This run uses the IHP SG13G2 PDK with a modified .lib file. The gates' delay, capacitance and power values were changed, so the results differ from those of the original IHP SG13G2. The other PDK files (.lef, .gds, wire RC) are unchanged.

[config.mk]
export PLATFORM = ihp-sg13g2
export DESIGN_NAME = wb_master
export DESIGN_NICKNAME = d
export VERILOG_FILES = /design/src/rtl/wb_master.sv
export SDC_FILE = /design/constraint.sdc
export NUM_CORES = 1
export LEC_CHECK = 0
export ABC_AREA = 1
export BUFFER_PORTS_ARGS = -buffer_cell sg13g2_buf_2
export CAP_MARGIN = 20
export CORE_MARGIN = 25
export CORE_UTILIZATION = 51
export DETAILED_ROUTE_END_ITERATION = 16
export LIB_FILES = /design/modified/sg13g2_stdcell_typ_1p20V_25C.lib
export PLACE_DENSITY = 0.81
export SYNTH_ARGS = -nofsm -noshare
export SYNTH_HDL_FRONTEND = slang
export SYNTH_SLANG_ARGS = --single-unit
[constraint.sdc]
create_clock -name clk_i -period 2.2 [get_ports clk_i]
set_clock_uncertainty 0.1 [all_clocks]
set_input_delay 0.44 -clock clk_i [delete_from_list [all_inputs] [get_ports clk_i]]
set_output_delay 0.44 -clock clk_i [all_outputs]
set_load 0.03 [all_outputs]
[src/rtl/wb_master.sv]
// Single-outstanding Wishbone pipelined initiator bridging a load/store request port to the bus.
// Optional bus-cycle timeout is enabled by defining WB_MASTER_TIMEOUT_EN.
module wb_master #(
    parameter int XLEN           = 32,
    parameter int XLEN_GRAN      = $clog2(XLEN / 8),
    parameter int TIMEOUT_CYCLES = 255
) (
    input  logic                      clk_i,
    input  logic                      rst_i,
    input  logic                      req_valid_i,
    output logic                      req_ready_o,
    input  logic [XLEN-1:0]           req_addr_i,
    input  logic                      req_we_i,
    input  logic [1:0]                req_size_i,
    input  logic                      req_signed_i,
    input  logic [XLEN-1:0]           req_wdata_i,
    output logic                      resp_valid_o,
    output logic                      resp_err_o,
    output logic [XLEN-1:0]           resp_rdata_o,
    output logic                      cyc_o,
    output logic                      stb_o,
    output logic                      we_o,
    output logic [XLEN-1:XLEN_GRAN]   addr_o,
    output logic [XLEN/8-1:0]         sel_o,
    output logic [XLEN-1:0]           dat_o,
    input  logic [XLEN-1:0]           dat_i,
    input  logic                      ack_i,
    input  logic                      err_i,
    input  logic                      stall_i
);

    localparam int SELW = XLEN / 8;

    typedef enum logic [1:0] {
        IDLE = 2'd0,
        REQ  = 2'd1,
        WAIT = 2'd2,
        RESP = 2'd3
    } state_t;

    state_t                   r_state;
    state_t                   w_state_next;

    logic                     r_cyc;
    logic                     r_stb;
    logic                     r_we;
    logic [XLEN-1:XLEN_GRAN]  r_addr;
    logic [SELW-1:0]          r_sel;
    logic [XLEN-1:0]          r_dat;
    logic [XLEN_GRAN-1:0]     r_off;
    logic [1:0]               r_size;
    logic                     r_signed;
    logic                     r_resp_err;
    logic [XLEN-1:0]          r_resp_rdata;

    logic [XLEN_GRAN-1:0]     w_req_off;
    logic [SELW-1:0]          w_req_mask;
    logic                     w_misaligned;
    logic                     w_accept;
    logic                     w_done;
    logic                     w_timeout;
    logic [XLEN-1:0]          w_shifted;
    logic [XLEN-1:0]          w_ext_mask;
    logic                     w_sign;
    logic [XLEN-1:0]          w_load;
    logic                     w_resp_err_next;
    logic [XLEN-1:0]          w_resp_rdata_next;

    assign w_req_off = req_addr_i[XLEN_GRAN-1:0];

    always_comb begin
        case (req_size_i)
            2'd0:    w_req_mask = SELW'(4'h1);
            2'd1:    w_req_mask = SELW'(4'h3);
            default: w_req_mask = SELW'(4'hF);
        endcase
    end

    assign w_misaligned = (req_size_i == 2'd3)
                       || (req_size_i == 2'd1 && req_addr_i[0])
                       || (req_size_i == 2'd2 && w_req_off != '0);

    assign w_accept = req_valid_i && (r_state == IDLE);

    // A strobe that is still stalled has not been taken, so any ack/err seen then is ignored.
    assign w_done = ((r_state == REQ) && !stall_i && (ack_i || err_i))
                 || ((r_state == WAIT) && (ack_i || err_i));

    assign w_shifted = dat_i >> {r_off, 3'b000};

    always_comb begin
        case (r_size)
            2'd0: begin
                w_ext_mask = XLEN'(8'hFF);
                w_sign     = w_shifted[7];
            end
            2'd1: begin
                w_ext_mask = XLEN'(16'hFFFF);
                w_sign     = w_shifted[15];
            end
            default: begin
                w_ext_mask = XLEN'(32'hFFFF_FFFF);
                w_sign     = w_shifted[31];
            end
        endcase
    end

    assign w_load = (w_shifted & w_ext_mask) | ((r_signed && w_sign) ? ~w_ext_mask : '0);

`ifdef WB_MASTER_TIMEOUT_EN
    localparam int TMO_W = ($clog2(TIMEOUT_CYCLES + 1) < 8) ? 8 : $clog2(TIMEOUT_CYCLES + 1);

    logic [TMO_W-1:0] r_tmo_cnt;

    always_ff @(posedge clk_i or posedge rst_i) begin
        if (rst_i) begin
            r_tmo_cnt <= '0;
        end else if (w_accept) begin
            r_tmo_cnt <= '0;
        end else if (r_state == REQ || r_state == WAIT) begin
            r_tmo_cnt <= r_tmo_cnt + TMO_W'(1);
        end
    end

    // Fires on the cycle whose increment brings the count to TIMEOUT_CYCLES.
    assign w_timeout = (r_state == REQ || r_state == WAIT)
                    && (r_tmo_cnt == TMO_W'(TIMEOUT_CYCLES - 1));
`else
    // Counter compiled out: never times out for any legal TIMEOUT_CYCLES.
    assign w_timeout = (TIMEOUT_CYCLES < 0);
`endif

    always_comb begin
        w_state_next      = r_state;
        w_resp_err_next   = 1'b0;
        w_resp_rdata_next = '0;
        case (r_state)
            IDLE: begin
                if (req_valid_i) begin
                    if (w_misaligned) begin
                        w_state_next    = RESP;
                        w_resp_err_next = 1'b1;
                    end else begin
                        w_state_next = REQ;
                    end
                end
            end
            REQ, WAIT: begin
                if (w_done) begin
                    w_state_next      = RESP;
                    w_resp_err_next   = err_i;
                    w_resp_rdata_next = (!err_i && !r_we) ? w_load : '0;
                end else if (w_timeout) begin
                    w_state_next    = RESP;
                    w_resp_err_next = 1'b1;
                end else if (r_state == REQ && !stall_i) begin
                    w_state_next = WAIT;
                end
            end
            default: begin
                w_state_next = IDLE;
            end
        endcase
    end

    always_ff @(posedge clk_i or posedge rst_i) begin
        if (rst_i) begin
            r_state      <= IDLE;
            r_cyc        <= 1'b0;
            r_stb        <= 1'b0;
            r_we         <= 1'b0;
            r_addr       <= '0;
            r_sel        <= '0;
            r_dat        <= '0;
            r_off        <= '0;
            r_size       <= '0;
            r_signed     <= 1'b0;
            r_resp_err   <= 1'b0;
            r_resp_rdata <= '0;
        end else begin
            r_state      <= w_state_next;
            r_cyc        <= (w_state_next == REQ) || (w_state_next == WAIT);
            r_stb        <= (w_state_next == REQ);
            r_resp_err   <= w_resp_err_next;
            r_resp_rdata <= w_resp_rdata_next;
            if (w_accept) begin
                r_off    <= w_req_off;
                r_size   <= req_size_i;
                r_signed <= req_signed_i;
                if (!w_misaligned) begin
                    r_we   <= req_we_i;
                    r_addr <= req_addr_i[XLEN-1:XLEN_GRAN];
                    r_sel  <= w_req_mask << w_req_off;
                    r_dat  <= req_wdata_i << {w_req_off, 3'b000};
                end
            end
        end
    end

    assign req_ready_o  = (r_state == IDLE);
    assign resp_valid_o = (r_state == RESP);
    assign resp_err_o   = r_resp_err;
    assign resp_rdata_o = r_resp_rdata;
    assign cyc_o        = r_cyc;
    assign stb_o        = r_stb;
    assign we_o         = r_we;
    assign addr_o       = r_addr;
    assign sel_o        = r_sel;
    assign dat_o        = r_dat;

endmodule

[ihp-sg13g2_excerpts/config.mk]
# From ihp-sg13g2/config.mk (excerpt)
# The design's config.mk overrides what is set with ?=.
export DONT_USE_CELLS += \
sg13g2_lgcp_1 \
sg13g2_sighold \
sg13g2_slgcp_1 \
sg13g2_dfrbp_2
export MIN_ROUTING_LAYER    ?= Metal2
export MAX_ROUTING_LAYER    ?= Metal5
[ihp-sg13g2_excerpts/tech.lef]
# From ihp-sg13g2/lef/sg13g2_tech.lef (excerpt)
LAYER Metal2
  TYPE ROUTING ;
  DIRECTION VERTICAL ;
  PITCH 0.48 ;
  WIDTH 0.20 ;
END Metal2
LAYER Metal3
  TYPE ROUTING ;
  DIRECTION HORIZONTAL ;
  PITCH 0.42 ;
  WIDTH 0.20 ;
END Metal3
LAYER Metal4
  TYPE ROUTING ;
  DIRECTION VERTICAL ;
  PITCH 0.48 ;
  WIDTH 0.20 ;
END Metal4
LAYER Metal5
  TYPE ROUTING ;
  DIRECTION HORIZONTAL ;
  PITCH 0.42 ;
  WIDTH 0.20 ;
END Metal5
# From ihp-sg13g2/lef/sg13g2_stdcell.lef (excerpt)
SITE CoreSite
  CLASS CORE ;
  SIZE 0.48 BY 3.78 ;
END CoreSite
[ihp-sg13g2_excerpts/setRC.tcl]
# From ihp-sg13g2/setRC.tcl (excerpt)
# Resistance in kohm and capacitance in pF, per um of wire. Final timing uses extracted values instead.
set_layer_rc -layer Metal2 -resistance 2.53519E-03 -capacitance 1.69121E-04
set_layer_rc -layer Metal3 -resistance 1.54329E-03 -capacitance 1.82832E-04
set_layer_rc -layer Metal4 -resistance 6.31424E-04 -capacitance 1.66454E-04
set_layer_rc -layer Metal5 -resistance 6.84051E-04 -capacitance 8.57431E-05
set_wire_rc -signal -resistance 2.07259E-03 -capacitance 1.73072E-04
set_wire_rc -clock -resistance 2.48603E-03 -capacitance 1.44812E-04
[ihp-sg13g2_excerpts/modified/cells.lib]
/* Modified .lib (not the original IHP SG13G2 values) */
/* An excerpt, not the whole library; the values are the modified ones that the flow read. Cells:
   for some kinds of gate, the type with the most instances after synthesis (run 1). Some cells of
   the worst setup path after synthesis (run 1) are included. Delay tables are given for some arcs
   of that path, cut to the rows and columns near its slews and loads. Where several tables fit an
   arc's edges, the slowest sets its delay; tables that set no delay on this path are left out. The
   other tables are samples, cut to their first index points. Everything else is left out. */
/* /design/modified/sg13g2_stdcell_typ_1p20V_25C.lib (modified) */
library (sg13g2_stdcell_typ_1p20V_25C) {
  delay_model : table_lookup;
  capacitive_load_unit (1,pf);
  leakage_power_unit : "1pW";
  time_unit : "1ns";
  voltage_unit : "1V";
  nom_voltage : 1.2;
  power_lut_template (POWER_7x7ds1) {
    variable_1 : input_transition_time;
    variable_2 : total_output_net_capacitance;
  }
  lu_table_template (TIMING_DELAY_7x7ds1) {
    variable_1 : input_net_transition;
    variable_2 : total_output_net_capacitance;
  }
  power_lut_template (passive_POWER_7x1ds1) {
    variable_1 : input_transition_time;
  }
  cell (sg13g2_a21oi_1) {
    area : 9.072;
    cell_leakage_power : 91.5816;
    pin (Y) {
      direction : "output";
      function : "!((A1*A2)+B1)";
      internal_power () {
        related_pin : "B1";
        rise_power (POWER_7x7ds1) {
          index_1 ("0.0186, 0.0966, 0.174");
          index_2 ("0.001, 0.0234, 0.039");
          values ( \
            "0.00319693, 0.00383479, 0.00377594", \
            "0.00311219, 0.00348001, 0.00354848", \
            "0.00333172, 0.00337089, 0.00345571" \
          );
        }
      }
    }
    pin (A1) {
      direction : "input";
      capacitance : 0.00277281;
    }
    pin (A2) {
      direction : "input";
      capacitance : 0.00280553;
    }
    pin (B1) {
      direction : "input";
      capacitance : 0.00264803;
    }
  }
  cell (sg13g2_a22oi_1) {
    area : 10.8486;
    pin (Y) {
      direction : "output";
      function : "!((A1*A2)+(B1*B2))";
      timing () {
        related_pin : "A1";
        timing_sense : negative_unate;
        timing_type : combinational;
        when : "(A2 * B1)";
        cell_fall (TIMING_DELAY_7x7ds1) {
          index_1 ("0.0186, 0.0966");
          index_2 ("0.001, 0.0234");
          values ( \
            "0.0235791, 0.0740251", \
            "0.0403257, 0.0963058" \
          );
        }
      }
    }
    pin (A1) {
      direction : "input";
      capacitance : 0.00285532;
    }
    pin (A2) {
      direction : "input";
      capacitance : 0.00284803;
    }
    pin (B1) {
      direction : "input";
      capacitance : 0.00279484;
    }
    pin (B2) {
      direction : "input";
      capacitance : 0.00277416;
    }
  }
  cell (sg13g2_buf_1) {
    area : 7.2576;
    cell_leakage_power : 91.5631;
    pin (X) {
      direction : "output";
      function : "A";
    }
    pin (A) {
      direction : "input";
      capacitance : 0.00185598;
    }
  }
  cell (sg13g2_buf_4) {
    area : 14.5152;
    pin (X) {
      direction : "output";
      function : "A";
      timing () {
        related_pin : "A";
        timing_sense : positive_unate;
        timing_type : combinational;
        cell_rise (TIMING_DELAY_7x7ds1) {
          index_1 ("0.0186, 0.0966");
          index_2 ("0.001, 0.0936, 0.156");
          values ( \
            "0.0425176, 0.0878832, 0.114296", \
            "0.0675372, 0.113612, 0.139888" \
          );
        }
        cell_fall (TIMING_DELAY_7x7ds1) {
          index_1 ("0.0186, 0.0966");
          index_2 ("0.001, 0.0936");
          values ( \
            "0.0374668, 0.0759876", \
            "0.0599071, 0.099033" \
          );
        }
      }
    }
    pin (A) {
      direction : "input";
      capacitance : 0.00303576;
    }
  }
  cell (sg13g2_dfrbpq_1) {
    area : 48.9888;
    cell_leakage_power : 546.252;
    pin (Q) {
      direction : "output";
      function : "IQ";
      timing () {
        related_pin : "CLK";
        timing_sense : non_unate;
        timing_type : rising_edge;
        cell_rise (TIMING_DELAY_7x7ds1) {
          index_1 ("0.0186, 0.0966, 0.174");
          index_2 ("0.001, 0.0234");
          values ( \
            "0.103166, 0.146227", \
            "0.127963, 0.171403", \
            "0.144904, 0.188265" \
          );
        }
      }
    }
    pin (CLK) {
      direction : "input";
      capacitance : 0.00340671;
      internal_power () {
        rise_power (passive_POWER_7x1ds1) {
          index_1 ("0.0186, 0.0966");
          values ( \
            "0.0160179, 0.0154577" \
          );
        }
      }
    }
    pin (D) {
      direction : "input";
      capacitance : 0.00174613;
    }
    pin (RESET_B) {
      direction : "input";
      capacitance : 0.00625659;
    }
    ff (IQ,IQN) {
      clear : "RESET_B'";
      clocked_on : "CLK";
      next_state : "D";
    }
  }
  cell (sg13g2_inv_1) {
    area : 5.4432;
    cell_leakage_power : 30.8716;
    pin (Y) {
      direction : "output";
      function : "!(A)";
      timing () {
        related_pin : "A";
        timing_sense : negative_unate;
        timing_type : combinational;
        cell_rise (TIMING_DELAY_7x7ds1) {
          index_1 ("0.0186, 0.0966");
          index_2 ("0.001, 0.0234");
          values ( \
            "0.0108993, 0.0449954", \
            "0.0211117, 0.0675109" \
          );
        }
      }
    }
    pin (A) {
      direction : "input";
      capacitance : 0.00309685;
    }
  }
  cell (sg13g2_mux2_1) {
    area : 18.144;
    cell_leakage_power : 169.974;
    pin (X) {
      direction : "output";
      function : "(!S*A0)+(S*A1)";
      timing () {
        related_pin : "S";
        timing_sense : negative_unate;
        timing_type : combinational;
        when : "(A0 * !A1)";
        cell_fall (TIMING_DELAY_7x7ds1) {
          index_1 ("0.0186, 0.0966, 0.174");
          index_2 ("0.001, 0.0234, 0.039");
          values ( \
            "0.0859363, 0.126904, 0.149303", \
            "0.106635, 0.147558, 0.170033", \
            "0.119825, 0.160675, 0.183242" \
          );
        }
      }
      internal_power () {
        related_pin : "S";
        rise_power (POWER_7x7ds1) {
          index_1 ("0.0186, 0.0966");
          index_2 ("0.001, 0.0234, 0.039");
          values ( \
            "0.012889, 0.0134295, 0.0134685", \
            "0.0127593, 0.0132724, 0.0133553" \
          );
        }
      }
    }
    pin (A0) {
      direction : "input";
      capacitance : 0.00266933;
    }
    pin (A1) {
      direction : "input";
      capacitance : 0.00276923;
    }
    pin (S) {
      direction : "input";
      capacitance : 0.0048483;
    }
  }
  cell (sg13g2_nand2_1) {
    area : 7.2576;
    cell_leakage_power : 54.4346;
    pin (Y) {
      direction : "output";
      function : "!(A*B)";
      timing () {
        related_pin : "A";
        timing_sense : negative_unate;
        timing_type : combinational;
        cell_rise (TIMING_DELAY_7x7ds1) {
          index_1 ("0.0186, 0.0966, 0.174");
          index_2 ("0.001, 0.0234");
          values ( \
            "0.0172657, 0.0660138", \
            "0.0332163, 0.0984299", \
            "0.0411763, 0.124114" \
          );
        }
      }
    }
    pin (A) {
      direction : "input";
      capacitance : 0.00291479;
    }
    pin (B) {
      direction : "input";
      capacitance : 0.0030079;
    }
  }
  cell (sg13g2_nor2_1) {
    area : 7.2576;
    cell_leakage_power : 50.5833;
    pin (Y) {
      direction : "output";
      function : "!(A+B)";
      timing () {
        related_pin : "B";
        timing_sense : negative_unate;
        timing_type : combinational;
        cell_rise (TIMING_DELAY_7x7ds1) {
          index_1 ("0.0186, 0.0966");
          index_2 ("0.001, 0.0234, 0.039");
          values ( \
            "0.0205573, 0.0973727, 0.149627", \
            "0.0338246, 0.117849, 0.170161" \
          );
        }
      }
    }
    pin (A) {
      direction : "input";
      capacitance : 0.00282783;
    }
    pin (B) {
      direction : "input";
      capacitance : 0.00271473;
    }
  }
  cell (sg13g2_nor2_2) {
    area : 10.8864;
    pin (Y) {
      direction : "output";
      function : "!(A+B)";
      timing () {
        related_pin : "B";
        timing_sense : negative_unate;
        timing_type : combinational;
        cell_rise (TIMING_DELAY_7x7ds1) {
          index_1 ("0.0186, 0.0966");
          index_2 ("0.001, 0.0234");
          values ( \
            "0.0180153, 0.057604", \
            "0.0299192, 0.0772804" \
          );
        }
      }
    }
    pin (A) {
      direction : "input";
      capacitance : 0.00539709;
    }
    pin (B) {
      direction : "input";
      capacitance : 0.00521202;
    }
  }
  cell (sg13g2_o21ai_1) {
    area : 9.072;
    cell_leakage_power : 125.374;
    pin (Y) {
      direction : "output";
      function : "!((A1+A2)*B1)";
      timing () {
        related_pin : "A1";
        timing_sense : negative_unate;
        timing_type : combinational;
        cell_rise (TIMING_DELAY_7x7ds1) {
          index_1 ("0.0186, 0.0966");
          index_2 ("0.001, 0.0234");
          values ( \
            "0.0394365, 0.13194", \
            "0.0562555, 0.151059" \
          );
        }
      }
    }
    pin (A1) {
      direction : "input";
      capacitance : 0.00387728;
    }
    pin (A2) {
      direction : "input";
      capacitance : 0.00384169;
    }
    pin (B1) {
      direction : "input";
      capacitance : 0.00369107;
    }
  }
  cell (sg13g2_xor2_1) {
    area : 14.5152;
    cell_leakage_power : 158.943;
    pin (X) {
      direction : "output";
      function : "(A^B)";
      timing () {
        related_pin : "A";
        timing_sense : non_unate;
        timing_type : combinational;
        cell_rise (TIMING_DELAY_7x7ds1) {
          index_1 ("0.0186, 0.0966, 0.174");
          index_2 ("0.001, 0.0234");
          values ( \
            "0.0375848, 0.122027", \
            "0.0558973, 0.143211", \
            "0.067104, 0.161043" \
          );
        }
      }
    }
    pin (A) {
      direction : "input";
      capacitance : 0.00626234;
    }
    pin (B) {
      direction : "input";
      capacitance : 0.00559781;
    }
  }
}
# results with the modified .lib
* The excerpt's cells in the synthesized netlist (run 1)
** Cells by type
- dfrbpq_1 :: count 109, total area 5339.8 um^2
- a21oi_1 :: count 98, total area 889.1 um^2
- nor2_1 :: count 78, total area 566.1 um^2
- inv_1 :: count 68, total area 370.1 um^2
- mux2_1 :: count 40, total area 725.8 um^2
- a22oi_1 :: count 24, total area 260.4 um^2
- buf_1 :: count 15, total area 108.9 um^2
- nand2_1 :: count 12, total area 87.1 um^2
- buf_4 :: count 6, total area 87.1 um^2
- o21ai_1 :: count 6, total area 54.4 um^2
- nor2_2 :: count 4, total area 43.5 um^2
- xor2_1 :: count 1, total area 14.5 um^2
- types not in the excerpt (12) :: count 100, total area 1086.8 um^2
- total :: count 561, total area 9633.6 um^2

* Cell delays on the worst setup path before layout (run 1)
OpenSTA, ideal clock, no wires.
** Start of the path
- Kind :: input-to-reg
- Arrival at the input port :: 0.4400 ns
** Arc by arc
- buf_4 :: pins A->X, edge in and out fall->fall, input transition 0.0000 ns, fanout 8, load 0.0222 pF, arc delay 0.0409 ns, arrival at the output 0.4809 ns
- nor2_2 :: pins B->Y, edge in and out fall->rise, input transition 0.0188 ns, fanout 3, load 0.0087 pF, arc delay 0.0316 ns, arrival at the output 0.5125 ns
- a22oi_1 :: pins A1->Y, edge in and out rise->fall, input transition 0.0310 ns, fanout 4, load 0.0109 pF, arc delay 0.0488 ns, arrival at the output 0.5613 ns
- nor2_1 :: pins B->Y, edge in and out fall->rise, input transition 0.0470 ns, fanout 1, load 0.0032 pF, arc delay 0.0331 ns, arrival at the output 0.5944 ns
- buf_4 :: pins A->X, edge in and out rise->rise, input transition 0.0295 ns, fanout 8, load 0.0422 pF, arc delay 0.0662 ns, arrival at the output 0.6606 ns
- buf_4 :: pins A->X, edge in and out rise->rise, input transition 0.0351 ns, fanout 10, load 0.0489 pF, arc delay 0.0714 ns, arrival at the output 0.7320 ns
- mux2_1 :: pins S->X, edge in and out rise->fall, input transition 0.0390 ns, fanout 1, load 0.0018 pF, arc delay 0.0927 ns, arrival at the output 0.8248 ns
** At the end point
- Arrival :: 0.8248 ns
- Required time :: 2.0222 ns
- Slack :: 1.1974 ns

# results with the modified .lib
==> flow_summary.yaml, run 1 <==
sta:
  maxSlewHeadroom: 0.919
  finalMaxSlewViolations: 0
  tightest_slew_ns: 0.203
  rsz0062_at_grt: "no"
  fanout_violations: 1
  min_period_over_period: 0.572
  worst_hold_slack_ns: 0.0763
  tns_ns: 0
  setup_viol: 0
  fin_ws_ns: 0.941
  period_minus_slack_ns: 1.26
  fmax_ghz: 0.794
  hold_viol: 0
power_and_ir_drop:
  peakVddDrop_mv: 7.06
  p_switching_uw: 2350
  pwr-share-comb: 0.296
  clockPowerShare: 0.121
  swShare: 0.249
  power.density_mw_per_mm2: 782
  power_uw: 9450
  p_leak_uw: 0.383
  p_seq_frac: 0.583
  p_int_uw: 7100
critical_path:
  cp.arrival_ns: 1.26
  crit_type: "in -> reg"
  critPathCaptureType: "flop"
  r2r_end: "addr_o[6]$_DFFE_PP0P_"
  required_ns: 2.20
  start_kind: "primary input"
  reg2reg_slack_ns: 1.15
  cp_max_fo: 8
  rr_startpoint: "r_state[0]$_DFF_PP0_"
  rr_worst_depth: 7
global_routing:
  gr-total-overflow: 0
  grt_max_degree: 17
  grt_pass1_wl_um: 36800
  grt_usage: 0.0923
  antenna_found_initial: 0
  grt_pass1_vias: 4984
drt:
  drtPass1Iterations: 5
  routedWlPerCell_um: 29.8
  ant_nets: 0
  via_count: 4846
  drc_errors: 0
  wl_metal3_um: 11100
  viasPerCell: 5.89
  wl_metal4_um: 1120
  routed_wl_um: 24500
  wl_metal2_um: 12300
  drt_iter0_drc: 410
yosys:
  ys_types: 24
  syn-cell-area_mm2: 0.00963
  synth_common_cells: "109 x dfrbpq_1, 98 x a21oi_1, 78 x nor2_1"
  yosysMostFrequentCell: "dfrbpq_1"
  syn_avg_cell_area_um2: 17.2
  yosysWarnings: 1
  syn_nets: 667
  dominantRegCellSynth: "dfrbpq_1"
  synth.area.top_cells: "dfrbpq_1 55%, a21oi_1 9.2%, mux2_1 7.5%"
  synth_seq_cells: 109
  synth_top_area_frac: 0.554
  synthCells: 561
  yosysTopAreaCell: "dfrbpq_1"
  ys_seq_area_frac: 0.554
clock_tree:
  cts.htree.levels: 4
  cts-resized-gates: 0
  numClockSinks: 109
  clk_path_buf_depth: 2
  cts_tree: "done"
  holdBufCountCts: 0
  postCtsSetupRepairBufs: 0
  clkLatencyLatePin_ns: 0.17
  clk_pin_slew_ns: 0.02
  cts-root-buf: "buf_4"
  cts_made_buffers: 17
floorplan:
  die_area_mm2: 0.0351
  dieWidth_um: 187
  core_mm2: 0.0181
  fp-row-count: 35
  start_util: 0.532
  die_y_um: 187
  num_io_pins: 210
  num_tap_cells: 0
worst_hold_path:
  worstHoldStart: "r_signed$_DFFE_PP0P_"
  hold_path.class: "reg -> reg"
  hold_depth: 2
  hold_end: "r_signed$_DFFE_PP0P_"
cells_and_area:
  n_antenna_cell: 0
  drive_gt1_frac: 0.318
  final_nets: 928
  area_growth_pct: 25.4
  fin_cells: 823
run_status:
  outcome: "finished with violations"
  violations: "fanout limit"
placement:
  portBuffers: 209
  dp_cells: 803
  dp_slack_ns: 0.749
  hpwl_um: 20900
  gp_congestion: 0.592
flow_run:
  maxCapViolCount: 0
==> sequential cells by signal (all words and copies together), names as in the netlist <==
name          flops
resp_rdata_o     32
r_signed          1
sel_o             4
r_size            2
dat_o            32
cyc_o             1
stb_o             1
r_state           2
we_o              1
addr_o           30
resp_err_o        1
r_off             2
==> layout by cell type, fill, tap and decap left out, drive strengths merged, types with 15 or more instances in the layout <==
master  Yosys  routed
a21oi      99      99
a22oi      24      24
buf        33     295
dfrbpq    109     109
inv        72      72
mux2       40      40
nand2      15      15
nor2       82      82
nor2b      49      49
nor3       24      24
==> worst max-delay path, stage by stage <==
cell and delay, ns:
buf_2 0.06, nor2_2 0.05, a22oi_1 0.07, nor2_1 0.17, buf_1 0.09, buf_1 0.12, buf_1 0.14, mux2_1 0.12
==> per-layer routing <==
metal	up-vias	track usage	part of all wire
Metal5	-	0	0.00061
Metal4	4	0.00545	0.046
Metal3	154	0.148	0.45
Metal2	2238	0.225	0.50
Metal1	2450	-	-
==> power by group through the flow <==
stage / sequential [µW] / combinational [µW] / clock, µW
3_3_place_gp: 5510 / 2740 / 0
4_1_cts: 5510 / 2810 / 1170
3_5_place_dp: 5530 / 2810 / 0
5_1_grt: 5560 / 3030 / 1240
2_1_floorplan: 6080 / 1280 / 0
6_report: 5510 / 2800 / 1140
==> stage by stage <==
stage                     area, µm²   util
after CTS                     12100  0.668
after global placement        11600  0.644
after global routing          12100  0.668
final                         12100  0.668
after floorplan                9630      -
after detailed placement      11600  0.644
==> logic make-up (layout without fill, tap and decap cells) <==
logic type,count (synthesis),in the layout,share of synthesized area
flops,109,109,0.554
xor+xnor,1,1,0.00151
buf+inv,105,367,0.0799
compound gates,135,135,0.135
simple gates,171,171,0.154
mux,40,40,0.0753
==> worst max-delay path by stage <==
| stage | from | end | slack, ns | cells after the start |
|---|---|---|---|---|
| final | req_addr_i[1] | addr_o[6]$_DFFE_PP0P_ | 0.94 | 8 |
| after global routing | req_addr_i[1] | addr_o[6]$_DFFE_PP0P_ | 0.86 | 8 |
| after CTS | req_addr_i[1] | addr_o[6]$_DFFE_PP0P_ | 0.93 | 8 |
| after detailed placement | req_addr_i[1] | addr_o[6]$_DFFE_PP0P_ | 0.75 | 8 |
| after global placement | req_addr_i[1] | addr_o[9]$_DFFE_PP0P_ | 0.81 | 8 |
| after floorplan | rst_i | addr_o[10]$_DFFE_PP0P_ | 0.37 | 1 |
==> final cells by class <==
type                       count  area, µm²
timing repair buffer         275       2380
clock buffer                  20        435
multi-input combinational    347       3530
inverter                      72        406
fill                         901       6020
sequential                   109       5340
No activity file was read; power rests on OpenSTA's default activity.
==> inputs of run 2 (changes only) <==
- CORE_UTILIZATION: 51 -> 46
- PLACE_DENSITY: 0.81 -> 0.77
- clock period: 2.2 -> 1.1 ns (I/O delays scaled with it)
# results with the modified .lib
==> flow_summary.yaml, run 2 (same netlist as run 1, synthesis figures left out) <==
critical_path:
  start_kind: "flop"
  rr_startpoint: "r_off[0]$_DFFE_PP0P_"
  cp.depth: 10
  rr_worst_depth: 10
  cp.arrival_ns: 0.82
  critPathCaptureType: "flop"
  r2r_end: "resp_rdata_o[20]$_DFF_PP0_"
  required_ns: 1.08
  timing.critical_path.mode_cell: "nor2_1"
  cp_max_fo: 8
  cp_top_family: "buffers and inverters"
  max_stage_delay_ns: 0.16
  path_cells: "buf_1 -> nor2_1 -> nor2_1 -> nor2_1 -> nor2_1 -> a21oi_1 -> a21oi_2 -> buf_1 -> a21oi_1 -> nor2b_2"
  critPathBufInv: 2
  reg2reg_slack_ns: 0.25
  slowest_stage: "dfrbpq_1"
  crit_type: "reg -> reg"
global_routing:
  antenna_found_initial: 0
  gr-total-overflow: 0
  grt_pass1_wl_um: 36500
  grt_pass1_vias: 4976
  grt_max_degree: 17
  grt_usage: 0.0846
cells_and_area:
  fillCellCount: 1069
  seq_area_mm2: 0.00534
  area_growth_pct: 30.2
  final_nets: 940
  design_area_mm2: 0.0125
  layout_common_cells: "217 x buf_2, 109 x dfrbpq_1, 98 x a21oi_1"
  drive_gt1_frac: 0.325
  multi_input_area_mm2: 0.00353
  final_common_cell: "buf_2"
  n_antenna_cell: 0
clock_tree:
  holdBufCountCts: 0
  clk_path_buf_depth: 2
  cts-root-buf: "buf_8"
  cts_made_buffers: 17
  cts-resized-gates: 0
  cts.htree.levels: 4
  clk_pin_slew_ns: 0.02
  clkLatencyLatePin_ns: 0.15
  postCtsSetupRepairBufs: 0
  numClockSinks: 109
  cts_tree: "done"
placement:
  post_dp_cell_area_mm2: 0.0118
  gp_congestion: 0.591
  portBuffers: 209
  hpwl_um: 20800
sta:
  fmax_ghz: 1.18
  maxSlewHeadroom: 0.918
  rsz0062_at_grt: "no"
  hold_viol: 0
  min_period_over_period: 0.768
  fanout_violations: 1
  setup_viol: 0
  period_minus_slack_ns: 0.845
  tightest_slew_ns: 0.206
  finalMaxSlewViolations: 0
  tns_ns: 0
floorplan:
  fp-row-count: 37
  start_util: 0.478
  num_io_pins: 210
  num_tap_cells: 0
  die_y_um: 195
  core_mm2: 0.0201
  die_area_mm2: 0.0379
  dieWidth_um: 195
drt:
  routed_wl_um: 24400
  ant_nets: 0
  drt_iter0_drc: 293
  routedWlPerCell_um: 29.3
  viasPerCell: 5.68
  drtPass1Iterations: 4
  drc_errors: 0
  via_count: 4740
power_and_ir_drop:
  power_uw: 20200
  peakVddDrop_mv: 17.7
  p_leak_uw: 0.470
  power.density_mw_per_mm2: 1610
run_status:
  violations: "fanout limit"
  outcome: "finished with violations"
worst_hold_path:
  hold_end: "r_signed$_DFFE_PP0P_"
  worstHoldStart: "req_signed_i"
  hold_path.class: "in -> reg"
  hold_depth: 3
flow_run:
  maxCapViolCount: 0
run 2: cell count changes in the layout (fill, tap and decap cells not counted), moves of 4 or more:
cell,delta
buf_1,+4
buf_2,+8
buf_16,+16
buf_8,-15
run 2: where the power goes:
part	switching, µW	internal (µW)	total [µW]
clock network	1120	2470	3580
registers	474	10600	11000
logic	3230	2360	5590
run 2: tightest hold or removal path, stage by stage:
cell	delay, ns
buf_2	0.03
nor2_1	0.03
a21oi_1	0.01
run 2: metrics by stage:
stage          hold WS (ns)   util  setup WS, ns  instances
6_report             0.0671  0.623         0.255        835
4_1_cts              0.0587  0.623         0.255        835
3_5_place_dp         0.0744  0.583         0.144        815
5_1_grt              0.0306  0.623         0.158        835
3_3_place_gp         0.0732  0.583         0.178        815
2_1_floorplan        0.0659      -        0.0674        561
run 2: how the worst max path moves through the flow:
stage | end | slack, ns | startpoint
finish | resp_rdata_o[20]$_DFF_PP0_ | 0.25 | r_off[0]$_DFFE_PP0P_
global placement | dat_o[17]$_DFFE_PP0P_ | 0.18 | req_addr_i[1]
CTS | resp_rdata_o[20]$_DFF_PP0_ | 0.25 | r_off[0]$_DFFE_PP0P_
floorplan | addr_o[10]$_DFFE_PP0P_ | 0.07 | rst_i
detailed placement | dat_o[20]$_DFFE_PP0P_ | 0.14 | req_addr_i[1]
global route | resp_rdata_o[1]$_DFF_PP0_ | 0.16 | r_state[1]$_DFF_PP0_
run 2: area by class of cell:
cell class,count,share of cell area
clock buffer,20,0.0632
inverter,72,0.0325
multi-input combinational,347,0.281
sequential,109,0.426
timing repair buffer,287,0.197
run 2: routing by layer:
metal   vias up  track usage  wire [µm]  part of all wire
Metal5        -            0          1          0.000041
Metal4        2      0.00366        710             0.029
Metal3       98        0.132      10800              0.44
Metal2     2158        0.211      12900              0.53
Metal1     2482            -          -                 -
